File: src/rtl/imem_arbiter_if.sv
// Signal bundle between the imem arbiter and its clients: fetch stage,
// program loader and the instruction memory macro.
interface imem_arbiter_if #(
  parameter int ADDR_W = 10
);
  logic              fetch_req;
  logic [ADDR_W-1:0] fetch_addr;
  logic              fetch_gnt;
  logic              fetch_rvalid;
  logic [31:0]       fetch_rdata;
  logic              fetch_err;

  logic              load_active;
  logic              load_req;
  logic [ADDR_W-1:0] load_addr;
  logic [7:0]        load_wdata;
  logic              load_gnt;
  logic [ADDR_W:0]   load_count;

  logic [ADDR_W-1:0] mem_addr;
  logic              mem_we;
  logic [7:0]        mem_wdata;
  logic [31:0]       mem_rdata;

  // master: the surrounding system (fetch, loader, memory macro)
  modport master (
    output fetch_req, fetch_addr, load_active, load_req, load_addr, load_wdata, mem_rdata,
    input  fetch_gnt, fetch_rvalid, fetch_rdata, fetch_err, load_gnt, load_count,
           mem_addr, mem_we, mem_wdata
  );

  modport slave (
    input  fetch_req, fetch_addr, load_active, load_req, load_addr, load_wdata, mem_rdata,
    output fetch_gnt, fetch_rvalid, fetch_rdata, fetch_err, load_gnt, load_count,
           mem_addr, mem_we, mem_wdata
  );
endinterface

File: src/rtl/imem_arbiter.sv
// Single-port instruction memory arbiter: fetch reads vs loader byte writes,
// load-window gating, bounded fetch starvation and a loaded-byte counter.
module imem_arbiter #(
  parameter int ADDR_W       = 10,
  parameter int STARVE_LIMIT = 4
) (
  input  logic          clk,
  input  logic          rst_n,
  imem_arbiter_if.slave bus
);
  localparam logic [3:0]      LIMIT   = 4'(STARVE_LIMIT);
  localparam logic [ADDR_W:0] CNT_MAX = {1'b1, {ADDR_W{1'b0}}};

  typedef struct packed {
    logic vld;
    logic err;
  } rsp_t;

  rsp_t              rsp_q;
  logic [3:0]        starve_cnt;
  logic [ADDR_W:0]   cnt_q;
  logic [ADDR_W-1:0] addr_q;
  logic              la_q;

  logic              fgnt, lgnt;
  logic              aligned, fetch_rd, la_rise;
  logic [ADDR_W-1:0] addr_mux;

  // Grants are gated by rst_n so nothing reaches memory while in reset.
  always_comb begin
    fgnt = 1'b0;
    lgnt = 1'b0;
    if (rst_n) begin
      if (bus.load_active) begin
        lgnt = bus.load_req;
      end else if (bus.fetch_req && bus.load_req) begin
        fgnt = (starve_cnt == LIMIT);
        lgnt = !fgnt;
      end else begin
        fgnt = bus.fetch_req;
        lgnt = bus.load_req;
      end
    end
  end

  assign aligned  = (bus.fetch_addr[1:0] == 2'b00);
  assign fetch_rd = fgnt && aligned;
  assign la_rise  = bus.load_active && !la_q;
  assign addr_mux = lgnt ? bus.load_addr : (fetch_rd ? bus.fetch_addr : addr_q);

  assign bus.fetch_gnt = fgnt;
  assign bus.load_gnt  = lgnt;
  assign bus.mem_addr  = addr_mux;
  assign bus.mem_we    = lgnt;
  assign bus.mem_wdata = lgnt ? bus.load_wdata : 8'h00;
  assign bus.load_count = cnt_q;

  // A reset asserted while a response is in flight suppresses it immediately.
  assign bus.fetch_rvalid = rsp_q.vld && rst_n;
  assign bus.fetch_err    = bus.fetch_rvalid && rsp_q.err;
  assign bus.fetch_rdata  = (bus.fetch_rvalid && !rsp_q.err) ? bus.mem_rdata : 32'h0;

  always_ff @(posedge clk) begin
    if (!rst_n) begin
      rsp_q      <= '0;
      starve_cnt <= '0;
      cnt_q      <= '0;
      addr_q     <= '0;
      la_q       <= 1'b0;
    end else begin
      la_q  <= bus.load_active;
      rsp_q <= '{vld: fgnt, err: !aligned};
      if (lgnt || fetch_rd) addr_q <= addr_mux;

      if (bus.load_active || fgnt || !bus.fetch_req)
        starve_cnt <= '0;
      else if (lgnt && starve_cnt != LIMIT)
        starve_cnt <= starve_cnt + 4'd1;

      // The window's first cycle restarts the count, including its own write.
      if (la_rise)
        cnt_q <= lgnt ? {{ADDR_W{1'b0}}, 1'b1} : '0;
      else if (lgnt && bus.load_active && cnt_q != CNT_MAX)
        cnt_q <= cnt_q + 1'b1;
    end
  end
endmodule

File: src/flat_wrapper.sv
// flat-port wrapper written by rule: the top's interface ports become plain ports
module imem_arbiter_flat 
#(
  parameter int ADDR_W       = 10,
  parameter int STARVE_LIMIT = 4
)
  (clk, rst_n, bus_fetch_req, bus_fetch_addr, bus_load_active, bus_load_req, bus_load_addr, bus_load_wdata, bus_mem_rdata, bus_fetch_gnt, bus_fetch_rvalid, bus_fetch_rdata, bus_fetch_err, bus_load_gnt, bus_load_count, bus_mem_addr, bus_mem_we, bus_mem_wdata);
  imem_arbiter_if #(.ADDR_W(ADDR_W)) bus_i ();
  input  logic clk;
  input  logic rst_n;
  input wire logic [$bits(bus_i.fetch_req)-1:0] bus_fetch_req;
  input wire logic [$bits(bus_i.fetch_addr)-1:0] bus_fetch_addr;
  input wire logic [$bits(bus_i.load_active)-1:0] bus_load_active;
  input wire logic [$bits(bus_i.load_req)-1:0] bus_load_req;
  input wire logic [$bits(bus_i.load_addr)-1:0] bus_load_addr;
  input wire logic [$bits(bus_i.load_wdata)-1:0] bus_load_wdata;
  input wire logic [$bits(bus_i.mem_rdata)-1:0] bus_mem_rdata;
  output wire logic [$bits(bus_i.fetch_gnt)-1:0] bus_fetch_gnt;
  output wire logic [$bits(bus_i.fetch_rvalid)-1:0] bus_fetch_rvalid;
  output wire logic [$bits(bus_i.fetch_rdata)-1:0] bus_fetch_rdata;
  output wire logic [$bits(bus_i.fetch_err)-1:0] bus_fetch_err;
  output wire logic [$bits(bus_i.load_gnt)-1:0] bus_load_gnt;
  output wire logic [$bits(bus_i.load_count)-1:0] bus_load_count;
  output wire logic [$bits(bus_i.mem_addr)-1:0] bus_mem_addr;
  output wire logic [$bits(bus_i.mem_we)-1:0] bus_mem_we;
  output wire logic [$bits(bus_i.mem_wdata)-1:0] bus_mem_wdata;
  assign bus_i.fetch_req = bus_fetch_req;
  assign bus_i.fetch_addr = bus_fetch_addr;
  assign bus_i.load_active = bus_load_active;
  assign bus_i.load_req = bus_load_req;
  assign bus_i.load_addr = bus_load_addr;
  assign bus_i.load_wdata = bus_load_wdata;
  assign bus_i.mem_rdata = bus_mem_rdata;
  assign bus_fetch_gnt = bus_i.fetch_gnt;
  assign bus_fetch_rvalid = bus_i.fetch_rvalid;
  assign bus_fetch_rdata = bus_i.fetch_rdata;
  assign bus_fetch_err = bus_i.fetch_err;
  assign bus_load_gnt = bus_i.load_gnt;
  assign bus_load_count = bus_i.load_count;
  assign bus_mem_addr = bus_i.mem_addr;
  assign bus_mem_we = bus_i.mem_we;
  assign bus_mem_wdata = bus_i.mem_wdata;
  imem_arbiter #(.ADDR_W(ADDR_W), .STARVE_LIMIT(STARVE_LIMIT)) u_core (.clk(clk), .rst_n(rst_n), .bus(bus_i));
endmodule
File: config.mk
export PLATFORM = ihp-sg13g2
export DESIGN_NAME = imem_arbiter_flat
export DESIGN_NICKNAME = d
export VERILOG_FILES = /design/src/rtl/imem_arbiter_if.sv /design/src/rtl/imem_arbiter.sv /design/src/flat_wrapper.sv
export SDC_FILE = /design/constraint.sdc
export NUM_CORES = 1
export LEC_CHECK = 0
export ABC_AREA = 1
export BUFFER_PORTS_ARGS = -buffer_cell sg13g2_buf_2
export CAP_MARGIN = 20
export CORE_MARGIN = 25
export CORE_UTILIZATION = 28
export CTS_BUF_LIST = sg13g2_buf_16
export CTS_CLUSTER_SIZE = 5
export DETAILED_ROUTE_END_ITERATION = 12
export PLACE_DENSITY = 0.58
export SLEW_MARGIN = 20
export SYNTH_ARGS = -nofsm -noshare
export SYNTH_HDL_FRONTEND = slang
export SYNTH_SLANG_ARGS = --single-unit
File: constraint.sdc
create_clock -name clk -period 1.2 [get_ports clk]
set_input_delay 0.24 -clock clk [delete_from_list [all_inputs] [get_ports clk]]
set_output_delay 0.24 -clock clk [all_outputs]
set_load 0.05 [all_outputs]
After elaboration in Yosys (flattened, before gate mapping)
Index checks and enable logic that the tools add are counted.
{"block": "word_totals", "out_inout_bits": 66, "inputBits": 65, "regBits": 28, "elab_cells": 45}
{"block": "classes", "mux": 13, "n_addsub": 2, "reduce_logical": 20, "n_eq_ne": 3, "bitwise_logic": 1}
{"cell": "two-way mux 32 bit", "count": 1}
{"cell": "two-way mux 11 bit", "count": 2}
{"cell": "two-way mux 10 bit", "count": 2}
{"cell": "adder 11 x 1 -> 11 bit (second input constant)", "count": 1}
{"cell": "!= test 11 bit (second input constant)", "count": 1}
{"cell": "logical AND 1 bit", "count": 9}
{"cell": "two-way mux 8 bit", "count": 1}
{"cell": "two-way mux 1 bit", "count": 7}
{"cell": "zero test 1 bit", "count": 5}
{"cell": "adder 4 x 1 -> 4 bit (second input constant)", "count": 1}
{"cell": "equality test 4 x 3 -> 1 bit (second input constant)", "count": 1}
{"cell": "!= test 4 x 3 -> 1 bit (second input constant)", "count": 1}
{"cell": "logical OR 1 bit", "count": 3}
{"cell": "zero test 2 bit", "count": 1}
{"cell": "nonzero test 2 bit", "count": 1}
{"cell": "OR reduction 2 bit", "count": 1}
{"cell": "inverter 1 bit", "count": 1}

Logic depth before layout (Yosys ltp)
Gate-level depths: netlist of the first run.
{"block": "logic_depth", "word_depth": 9, "depth_mapped": 10, "depth_no_buf": 10}

Worst setup path before layout of the first run
No wires, ideal clock.
{"block": "synth_path", "path_type": "input -> output", "from": "input rst_n", "to": "output bus_mem_addr[9]", "path_slack_ns": -0.279, "required_ns": 0.960, "stages": 8, "t_arrival_ns": 1.239, "path_buffers": 0, "cell_sequence": "inv_1 > nor3_2 > and2_1 > nand2_2 > nand2_2 > inv_2 > nand2_1 > nand2_1"}
{"block": "synth_between", "elab_chain_len": 4, "word_cells_on_any_way": 5, "classes_between": "mux: 4; reduce/logical: 1"}
{"item": "start, declared", "line": "flat_wrapper.sv:10", "text": "input logic rst_n;"}
{"item": "two-way mux 1 bit", "line": "imem_arbiter.sv:33", "text": "if (rst_n) begin"}
{"item": "via bus_fetch_gnt", "line": "flat_wrapper.sv:18", "text": "output wire logic [$bits(bus_i.fetch_gnt)-1:0] bus_fetch_gnt;"}
{"item": "logical AND 1 bit", "line": "imem_arbiter.sv:47", "text": "assign fetch_rd = fgnt && aligned;"}
{"item": "two-way mux 10 bit (2 in a row)", "line": "imem_arbiter.sv:49", "text": "assign addr_mux = lgnt ? bus.load_addr : (fetch_rd ? bus.fetch_addr : addr_q);"}
{"item": "end, declared", "line": "flat_wrapper.sv:24", "text": "output wire logic [$bits(bus_i.mem_addr)-1:0] bus_mem_addr;"}
The timed path passes the listed nets, and every way through them passes these cells.

Final worst setup path of the first run
{"block": "layout_path", "from": "register u_core.starve_cnt[0]", "to": "output bus_mem_addr[2]"}
{"block": "layout_between", "elab_chain_len": 7, "word_cells_on_any_way": 11, "classes_between": "eq/ne: 1; mux: 8; reduce/logical: 2"}
{"item": "start, declared", "line": "imem_arbiter.sv:20", "text": "logic [3:0] starve_cnt;"}
{"item": "start signal, assigned", "line": "imem_arbiter.sv:78", "text": "starve_cnt <= starve_cnt + 4'd1;"}
{"item": "equality test 4 x 3 -> 1 bit *", "line": "imem_arbiter.sv:37", "text": "fgnt = (starve_cnt == LIMIT);"}
{"item": "two-way mux 1 bit", "line": "imem_arbiter.sv:36", "text": "end else if (bus.fetch_req && bus.load_req) begin"}
{"item": "two-way mux 1 bit", "line": "imem_arbiter.sv:34", "text": "if (bus.load_active) begin"}
{"item": "two-way mux 1 bit", "line": "imem_arbiter.sv:33"}
{"item": "logical AND 1 bit", "line": "imem_arbiter.sv:47"}
{"item": "two-way mux 10 bit", "line": "imem_arbiter.sv:49"}
{"item": "two-way mux 10 bit *", "line": "imem_arbiter.sv:49"}
Mark *: on every way between the ends. The rest lies on a longest branch, timed or not.

==> results of run 1 <==
==> state kept, by name (all words and copies together) (netlist names) <==
name / cells
u_core.bus.load_count: 11
u_core.rsp_q: 2
u_core.addr_q: 10
u_core.la_q: 1
u_core.starve_cnt: 4
==> critical path, cell delays in order (launching register included) <==
cell and delay, ps:
dfrbpq_2 180, nor2_2 60, nand3_1 130, buf_1 120, nand2_2 40, and2_2 110, nand2_2 60, nand2_2 40
buf_8 80, nor2b_2 30, nor3_2 130, inv_4 60, buf_16 80
==> per-layer routing <==
layer	vias up	wire length, um
Metal3	10	5410
Metal5	-	0
Metal2	846	4700
Metal1	1161	-
Metal4	0	86
==> area by class of cell <==
type | instances | area, sq um
Clock buffer | 5 | 227
Clock inverter | 3 | 16.3
Sequential cell | 28 | 1380
Tie cell | 28 | 203
Fill cell | 645 | 5050
Inverter | 38 | 256
Multi-Input combinational cell | 162 | 1660
Timing Repair Buffer | 193 | 1990
==> worst paths after layout <==
check	from	endpoint	slack, ps	cells past startpoint
max	u_core.starve_cnt[0]	bus_mem_addr[2]	-310	12
min	rst_n	u_core.la_q	270	3
max reg2reg	u_core.starve_cnt[0]	u_core.addr_q[5]	-270	16
min reg2reg	u_core.bus.load_count[7]	u_core.bus.load_count[7]	300	2
==> power breakdown <==
group          internal (mW)  total [mW]  switching [mW]
logic                  0.228       0.441           0.212
clock network          0.615       0.882           0.267
registers               1.30        1.30         0.00699
total                   2.14        2.63           0.486
==> cells in the final DEF (no fill, tap or decap), drive strengths merged, types with 4 or more instances in the layout <==
cell type  Yosys  final
and2           4      4
nor3          17     17
a21oi          6      6
a221oi         4      4
nand2         34     34
nor2          25     25
buf            7    198
tiehi          1     28
inv           38     41
nor2b         59     59
dfrbpq        28     28
nand3          5      5
==> cell families after synthesis <==
kind of cell,after synthesis,share of synthesized area
AOI/OAI and AO/OA,12,0.0426
xor gates and xnor gates,3,0.0138
buffers and inverters,45,0.0835
DFF,28,0.435
other,1,0.00230
and+or+nand+nor,147,0.422
==> per-stage QoR <==
step	instances	area, sq um	TNS [ps]	setup slack (ps)	total power [mW]
after global routing	457	5730	-8210	-409	2.72
after CTS	461	5670	-5000	-251	2.64
after detailed placement	432	5100	-2230	-144	1.70
after global placement	432	5100	-1670	-116	1.70
after floorplan	263	3530	-854	-90.8	1.54
final	457	5730	-5020	-310	2.63
==> repair_timing <==
| item | 4_1_cts | 5_1_grt |
|---|---|---|
| hold buffers | 0 | 0 |
| resized for setup | 31 | 13 |
| setup buffers | 21 | 6 |
| endpoints found under the setup margin | 21 | 62 |
| pin swaps | 6 | 10 |
==> run metrics, run 1 <==
status finished, violations left; failing checks negative setup slack; htree depth 2; Metal3 global-route usage 0.105; DR vias/cell 4.41; layout cell share with drive strength beyond 1 0.495; initial antenna violation count 0; Max clock buf depth 2; sequential share of the synthesized area 0.435; ANT cells 0; Hold Fails Final Rpt 0; most instantiated library cell after synthesis nor2b_1; Pleak 359 nW; unrepaired setup endpoints after global routing true; vias in the first global route 2177; crit path launch type flip-flop; critical path type flip-flop to output pin; Cell Area, Synth 3150 sq um; Placer Congestion 0.642; Setup Skew 1.70 ps; worst vdd ir 8.47 mV; grt Metal4 use 0; WL per Instance 22.3 um; Yosys reg bits 28; cell count after synthesis 236; warnings from Yosys 1; Buffers on Ports 130; area leader, netlist dfrbpq_1; Residual DRC 0; Metal2 GRT Util 0.121; clk slew on worst S/H paths 20 ps; Clock Latency Late Sink 140 ps; Tightest Hold Check Type input port to flip-flop; Post-Route WL 10200 um; Slew Viols, Final 0; die height 156 um; Post-DP HPWL 8690 um; Avg Inst Size Synth 13.3 sq um; final setup fails 27; Initial DRC Count 79; CP Max Fanout 8; Required @ worst endpoint 960 ps; area grow syn2layout 81.9%; pwr/cell area 458 nW/um^2; min cycle time layout 1510 ps; top cells by area, synth dfrbpq_1 44%, nor2b_1 17%, nand2_1 6.7%; Core ar. 10800 sq um; Tapcells 0; worst slew pin tran 147 ps; Top Usage Layer GRT Metal2; clock sinks 28; worst setup margin -310 ps; largest net degree at the start of global routing 9; Tcrit/Tclk final 1.26; critical path arrival 1270 ps; routed vias 2017; Critical Path End Type output pin; slew margin rel. 0.941; Detailed Routing Iterations Pass 1 4; first-pass GRT wire length 15100 um; commonest cells in the netlist 58 x nor2b_1, 36 x inv_1, 29 x nand2_1; Root Driver buf_16; Net count, final 521; post-synth top area share 0.435; gr usage total 0.0565; Die W 156 um; max-cap viol count 0; row count 27; total CTS buffers 5; Antenna Nets Post-Route 0; Die ar. 24400 sq um; worst-case hold slack 274 ps; CTS tree built; initial core utilization 0.292; GR Overflow Total 0; prevailing post-synth register cell dfrbpq_1; Fmax 662 MHz; post-synth cell types 23; IO Pins 131; max-fanout violation count 0; Finished Core Util 0.532
Power figures use the tool's default switching activity.
==> inputs of run 2 (changes only) <==
SETUP_SLACK_MARGIN = 0.02   (was default)
==> run 2 against run 1 <==
The flow still finishes with violations (negative setup slack). Via count grew 2.1%. Wire length grew 5.9%. Worst setup slack lost 15 ps. Core utilization grew 3.8 points. Sequential share of layout area shrank 1.6 points. Clock power grew 0.8%.
==> run metrics, run 2 (synthesis gave the netlist of run 1 again) <==
status finished, violations left; failing checks negative setup slack; Setup Skew 0.986 ps; worst setup margin -325 ps; Post-DP HPWL 8740 um; Required @ worst endpoint 960 ps; Buffers on Ports 130; Antenna Nets Post-Route 0; initial antenna violation count 0; row count 27; Largest register FFs 11; Root Driver buf_16; Tcrit/Tclk final 1.27; Critical Path End Type output pin; clk slew on worst S/H paths 20 ps; slew margin rel. 0.935; Pleak 349 nW; Detailed Routing Iterations Pass 1 4; Fmax 656 MHz; htree depth 2; first-pass GRT wire length 14800 um; FF-to-FF Start u_core.starve_cnt[1]; GR Overflow Total 0; Die ar. 24400 sq um; ANT cells 0; Hold EP u_core.bus.load_count[7]; worst-case hold slack 297 ps; Initial DRC Count 68; final setup fails 30; Worst Hold Path Cells 2; max-cap viol count 0; pwr/cell area 440 nW/um^2; fillers 604; Tightest Hold Check Type flip-flop to flip-flop; DR vias/cell 4.46; largest net degree at the start of global routing 9; CTS tree built; total CTS buffers 5; Placer Congestion 0.629; routed vias 2060; Post-DP Area 5030 sq um; Clock Latency Late Sink 140 ps; critical path type flip-flop to output pin; commonest non-fill, non-tap cell in the layout buf_2; min cycle time layout 1530 ps; unrepaired setup endpoints after global routing true; r2r worst-path depth 15; Post-Route WL 10800 um; Net count, final 526; IO Pins 131; critical path arrival 1290 ps; vias in the first global route 2158; Hold Fails Final Rpt 0; max-fanout violation count 0; worst reg2reg path endpoint u_core.addr_q[8]; setup TNS -5220 ps; Tapcells 0; initial core utilization 0.292; r2r setup slk -260 ps; gr usage total 0.0554; WL per Instance 23.4 um; most frequent cells in the layout 98 x buf_2, 46 x buf_1, 45 x nor2b_2; hold_buf cts 0; layout cell share with drive strength beyond 1 0.537; die height 156 um; CP Max Fanout 5; min-delay src u_core.bus.load_count[7]; Die W 156 um; crit path launch type flip-flop; Max clock buf depth 2; Slew Viols, Final 0; fin area 6140 sq um; Residual DRC 0; Core ar. 10800 sq um; worst vdd ir 11.3 mV; area grow syn2layout 95.0%; clock sinks 28; worst slew pin tran 163 ps
run 2: area by class of cell:
| type | instances | area, sq um | share of cell area |
|---|---|---|---|
| clock inverters | 3 | 16.3 | 0.00266 |
| inverters | 38 | 259 | 0.0422 |
| tie cells | 28 | 203 | 0.0331 |
| clock buffers | 5 | 227 | 0.0369 |
| repair buffers | 198 | 2340 | 0.381 |
| flip-flops and latches | 28 | 1380 | 0.225 |
| multi-input cells | 162 | 1710 | 0.279 |
run 2: metal layers:
| layer | global-route usage | wire (um) | vias to the layer above |
|---|---|---|---|
| Metal1 | - | - | 1170 |
| Metal5 | 0 | 0 | - |
| Metal4 | 0 | 18 | 0 |
| Metal2 | 0.125 | 5310 | 881 |
| Metal3 | 0.0991 | 5470 | 9 |
run 2: through the flow:
| step | std cells | setup slack [ps] | total power, mW | utilization |
|---|---|---|---|---|
| finish | 462 | -325 | 2.70 | 0.570 |
| global route | 462 | -415 | 2.78 | 0.570 |
| CTS | 457 | -277 | 2.63 | 0.512 |
| detailed placement | 431 | -141 | 1.70 | 0.466 |
| global placement | 431 | -120 | 1.69 | 0.466 |
| floorplan | 263 | -90.8 | 1.54 | - |
run 2: worst max path at each step:
stage                          from          endpoint  slack [ps]  depth (start not counted)
3_3_place_gp                  rst_n   bus_mem_addr[7]        -120                         10
4_1_cts        u_core.starve_cnt[1]   bus_mem_addr[5]        -280                         10
3_5_place_dp                  rst_n  bus_mem_wdata[2]        -140                          8
5_1_grt        u_core.starve_cnt[1]   bus_mem_addr[8]        -410                         11
6_report       u_core.starve_cnt[1]   bus_mem_addr[3]        -330                         11
2_1_floorplan  u_core.starve_cnt[1]   bus_mem_addr[9]         -90                          9
run 2: where the power goes:
part / switching, mW / internal, mW
clock: 0.274 / 0.615
sequential: 0.00729 / 1.30
combinational: 0.227 / 0.280
run 2: worst max-delay path, stage by stage, from the launching register on:
cell	delay [ps]
dfrbpq_2	180
nor2_2	60
nand3_1	160
nand2_1	90
and2_2	120
nand2_2	60
nand2_2	70
buf_8	90
nor2b_1	40
nor3_2	130
inv_4	40
buf_8	90
run 2: repair_timing:
| item | CTS | global route |
|---|---|---|
| resized for setup | 22 | 86 |
| setup buffers | 19 | 9 |
| setup endpoints to repair | 21 | 69 |
| pin swaps | 3 | 7 |
==> inputs of run 3 (changes only) <==
HOLD_SLACK_MARGIN = 0.03   (was default)
clock period = 1.9 ns   (was 1.2 ns; I/O delays follow)
==> run 3 against run 2 <==
The flow now finishes without violations. Via count decreased by 9.7%. Worst setup slack improved by 540 ps. Critical path depth fell by 1. Largest power group unchanged.
==> run metrics, run 3 (synthesis gave the netlist of run 1 again) <==
status finished clean; DR vias/cell 4.59; initial antenna violation count 0; max-cap viol count 0; setup TNS 0 ps; critical path type input port to output pin; Net count, final 472; ANT cells 0; Critical Path End Type output pin; fillers 709; Setup Skew 1.90 ps; min cycle time layout 1690 ps; Detailed Routing Iterations Pass 1 4; pwr/cell area 328 nW/um^2; total CTS buffers 5; clk slew on worst S/H paths 20 ps; Post-DP HPWL 8380 um; die height 156 um; initial core utilization 0.292; Die ar. 24400 sq um; Pleak 394 nW; placed cells 400; Residual DRC 0; htree depth 2; DP Worst Slack 176 ps; Max clock buf depth 2; Slew Viols, Final 0; gr usage total 0.0517; max-fanout violation count 0; commonest non-fill, non-tap cell in the layout buf_2; final setup fails 0; worst vdd ir 2.61 mV; crit path launch type input port; most frequent cells in the layout 131 x buf_2, 58 x nor2b_1, 35 x inv_1; slew margin rel. 0.921; routed vias 1860; layout cell share with drive strength beyond 1 0.385; Hold Fails Final Rpt 0; CTS tree built; Tightest Hold Check Type flip-flop to flip-flop; largest net degree at the start of global routing 9; area grow syn2layout 52.5%; total power 1.57 mW; Layout Cells excl Fill 405; hold_buf cts 0; Buffers on Ports 130; Placer Congestion 0.625; unrepaired setup endpoints after global routing false; Tcrit/Tclk final 0.888; clock sinks 28; vias in the first global route 2019; Largest register FFs 11; # Post-CTS Setup Buffers 0; Initial DRC Count 68; IO Pins 131; worst slew pin tran 199 ps; first-pass GRT wire length 13800 um; Clock Latency Late Sink 140 ps; CP Max Fanout 7; GR Overflow Total 0; critical path arrival 1310 ps; WL per Instance 23.4 um; Fmax 592 MHz; Required @ worst endpoint 1520 ps; Post-Route WL 9490 um; worst setup margin 212 ps; Die W 156 um; post-cts repair resize count 0; row count 27; worst-case hold slack 280 ps; Tapcells 0; Root Driver buf_16; Core ar. 10800 sq um; Antenna Nets Post-Route 0
==> run 3: changes by cell type in the layout (fill, tap and decap cells not counted), sizes merged <==
cell / before / now
buf: 203 / 149
inv: 41 / 38
==> run 3: area by class of cell <==
type	instances	area [sq um]	share of cell area
Clock buffer	5	227	0.0472
Timing Repair Buffer	144	1280	0.267
Inverter	38	212	0.0442
Sequential cell	28	1370	0.285
Multi-Input combinational cell	162	1510	0.314
Tie cell	28	203	0.0423
==> run 3: power breakdown <==
part / switching, mW / internal, mW
Combinational: 0.117 / 0.0919
Sequential: 0.00399 / 0.818
Clock: 0.159 / 0.383
Total: 0.280 / 1.29
==> run 3: through the flow <==
step           utilization  instance area (sq um)
2_1_floorplan            -                   3350
3_3_place_gp         0.424                   4570
3_5_place_dp         0.424                   4570
4_1_cts              0.445                   4800
5_1_grt              0.446                   4800
6_report             0.446                   4800
==> run 3: worst max-delay path: stages <==
cell and delay, ps:
buf_2 60, inv_1 70, nor3_1 60, nor2_1 100
buf_2 140, buf_1 130, nor2b_1 50, a22oi_1 100
nand2_1 70, buf_2 140
==> run 3: final timing paths <==
kind                                 start                        end  slack, ps  cells past startpoint
setup / recovery             bus_fetch_req            bus_mem_addr[9]        210                     10
hold / removal        u_core.starve_cnt[0]       u_core.starve_cnt[0]        280                      1
setup reg to reg  u_core.bus.load_count[1]  u_core.bus.load_count[10]        690                      8
hold reg to reg       u_core.starve_cnt[0]       u_core.starve_cnt[0]        280                      1
==> run 3: routing by layer <==
layer / GRT usage / wire length [um]
Metal3: 0.0987 / 5260
Metal5: 0 / 0
Metal4: 0 / 106
Metal2: 0.109 / 4120
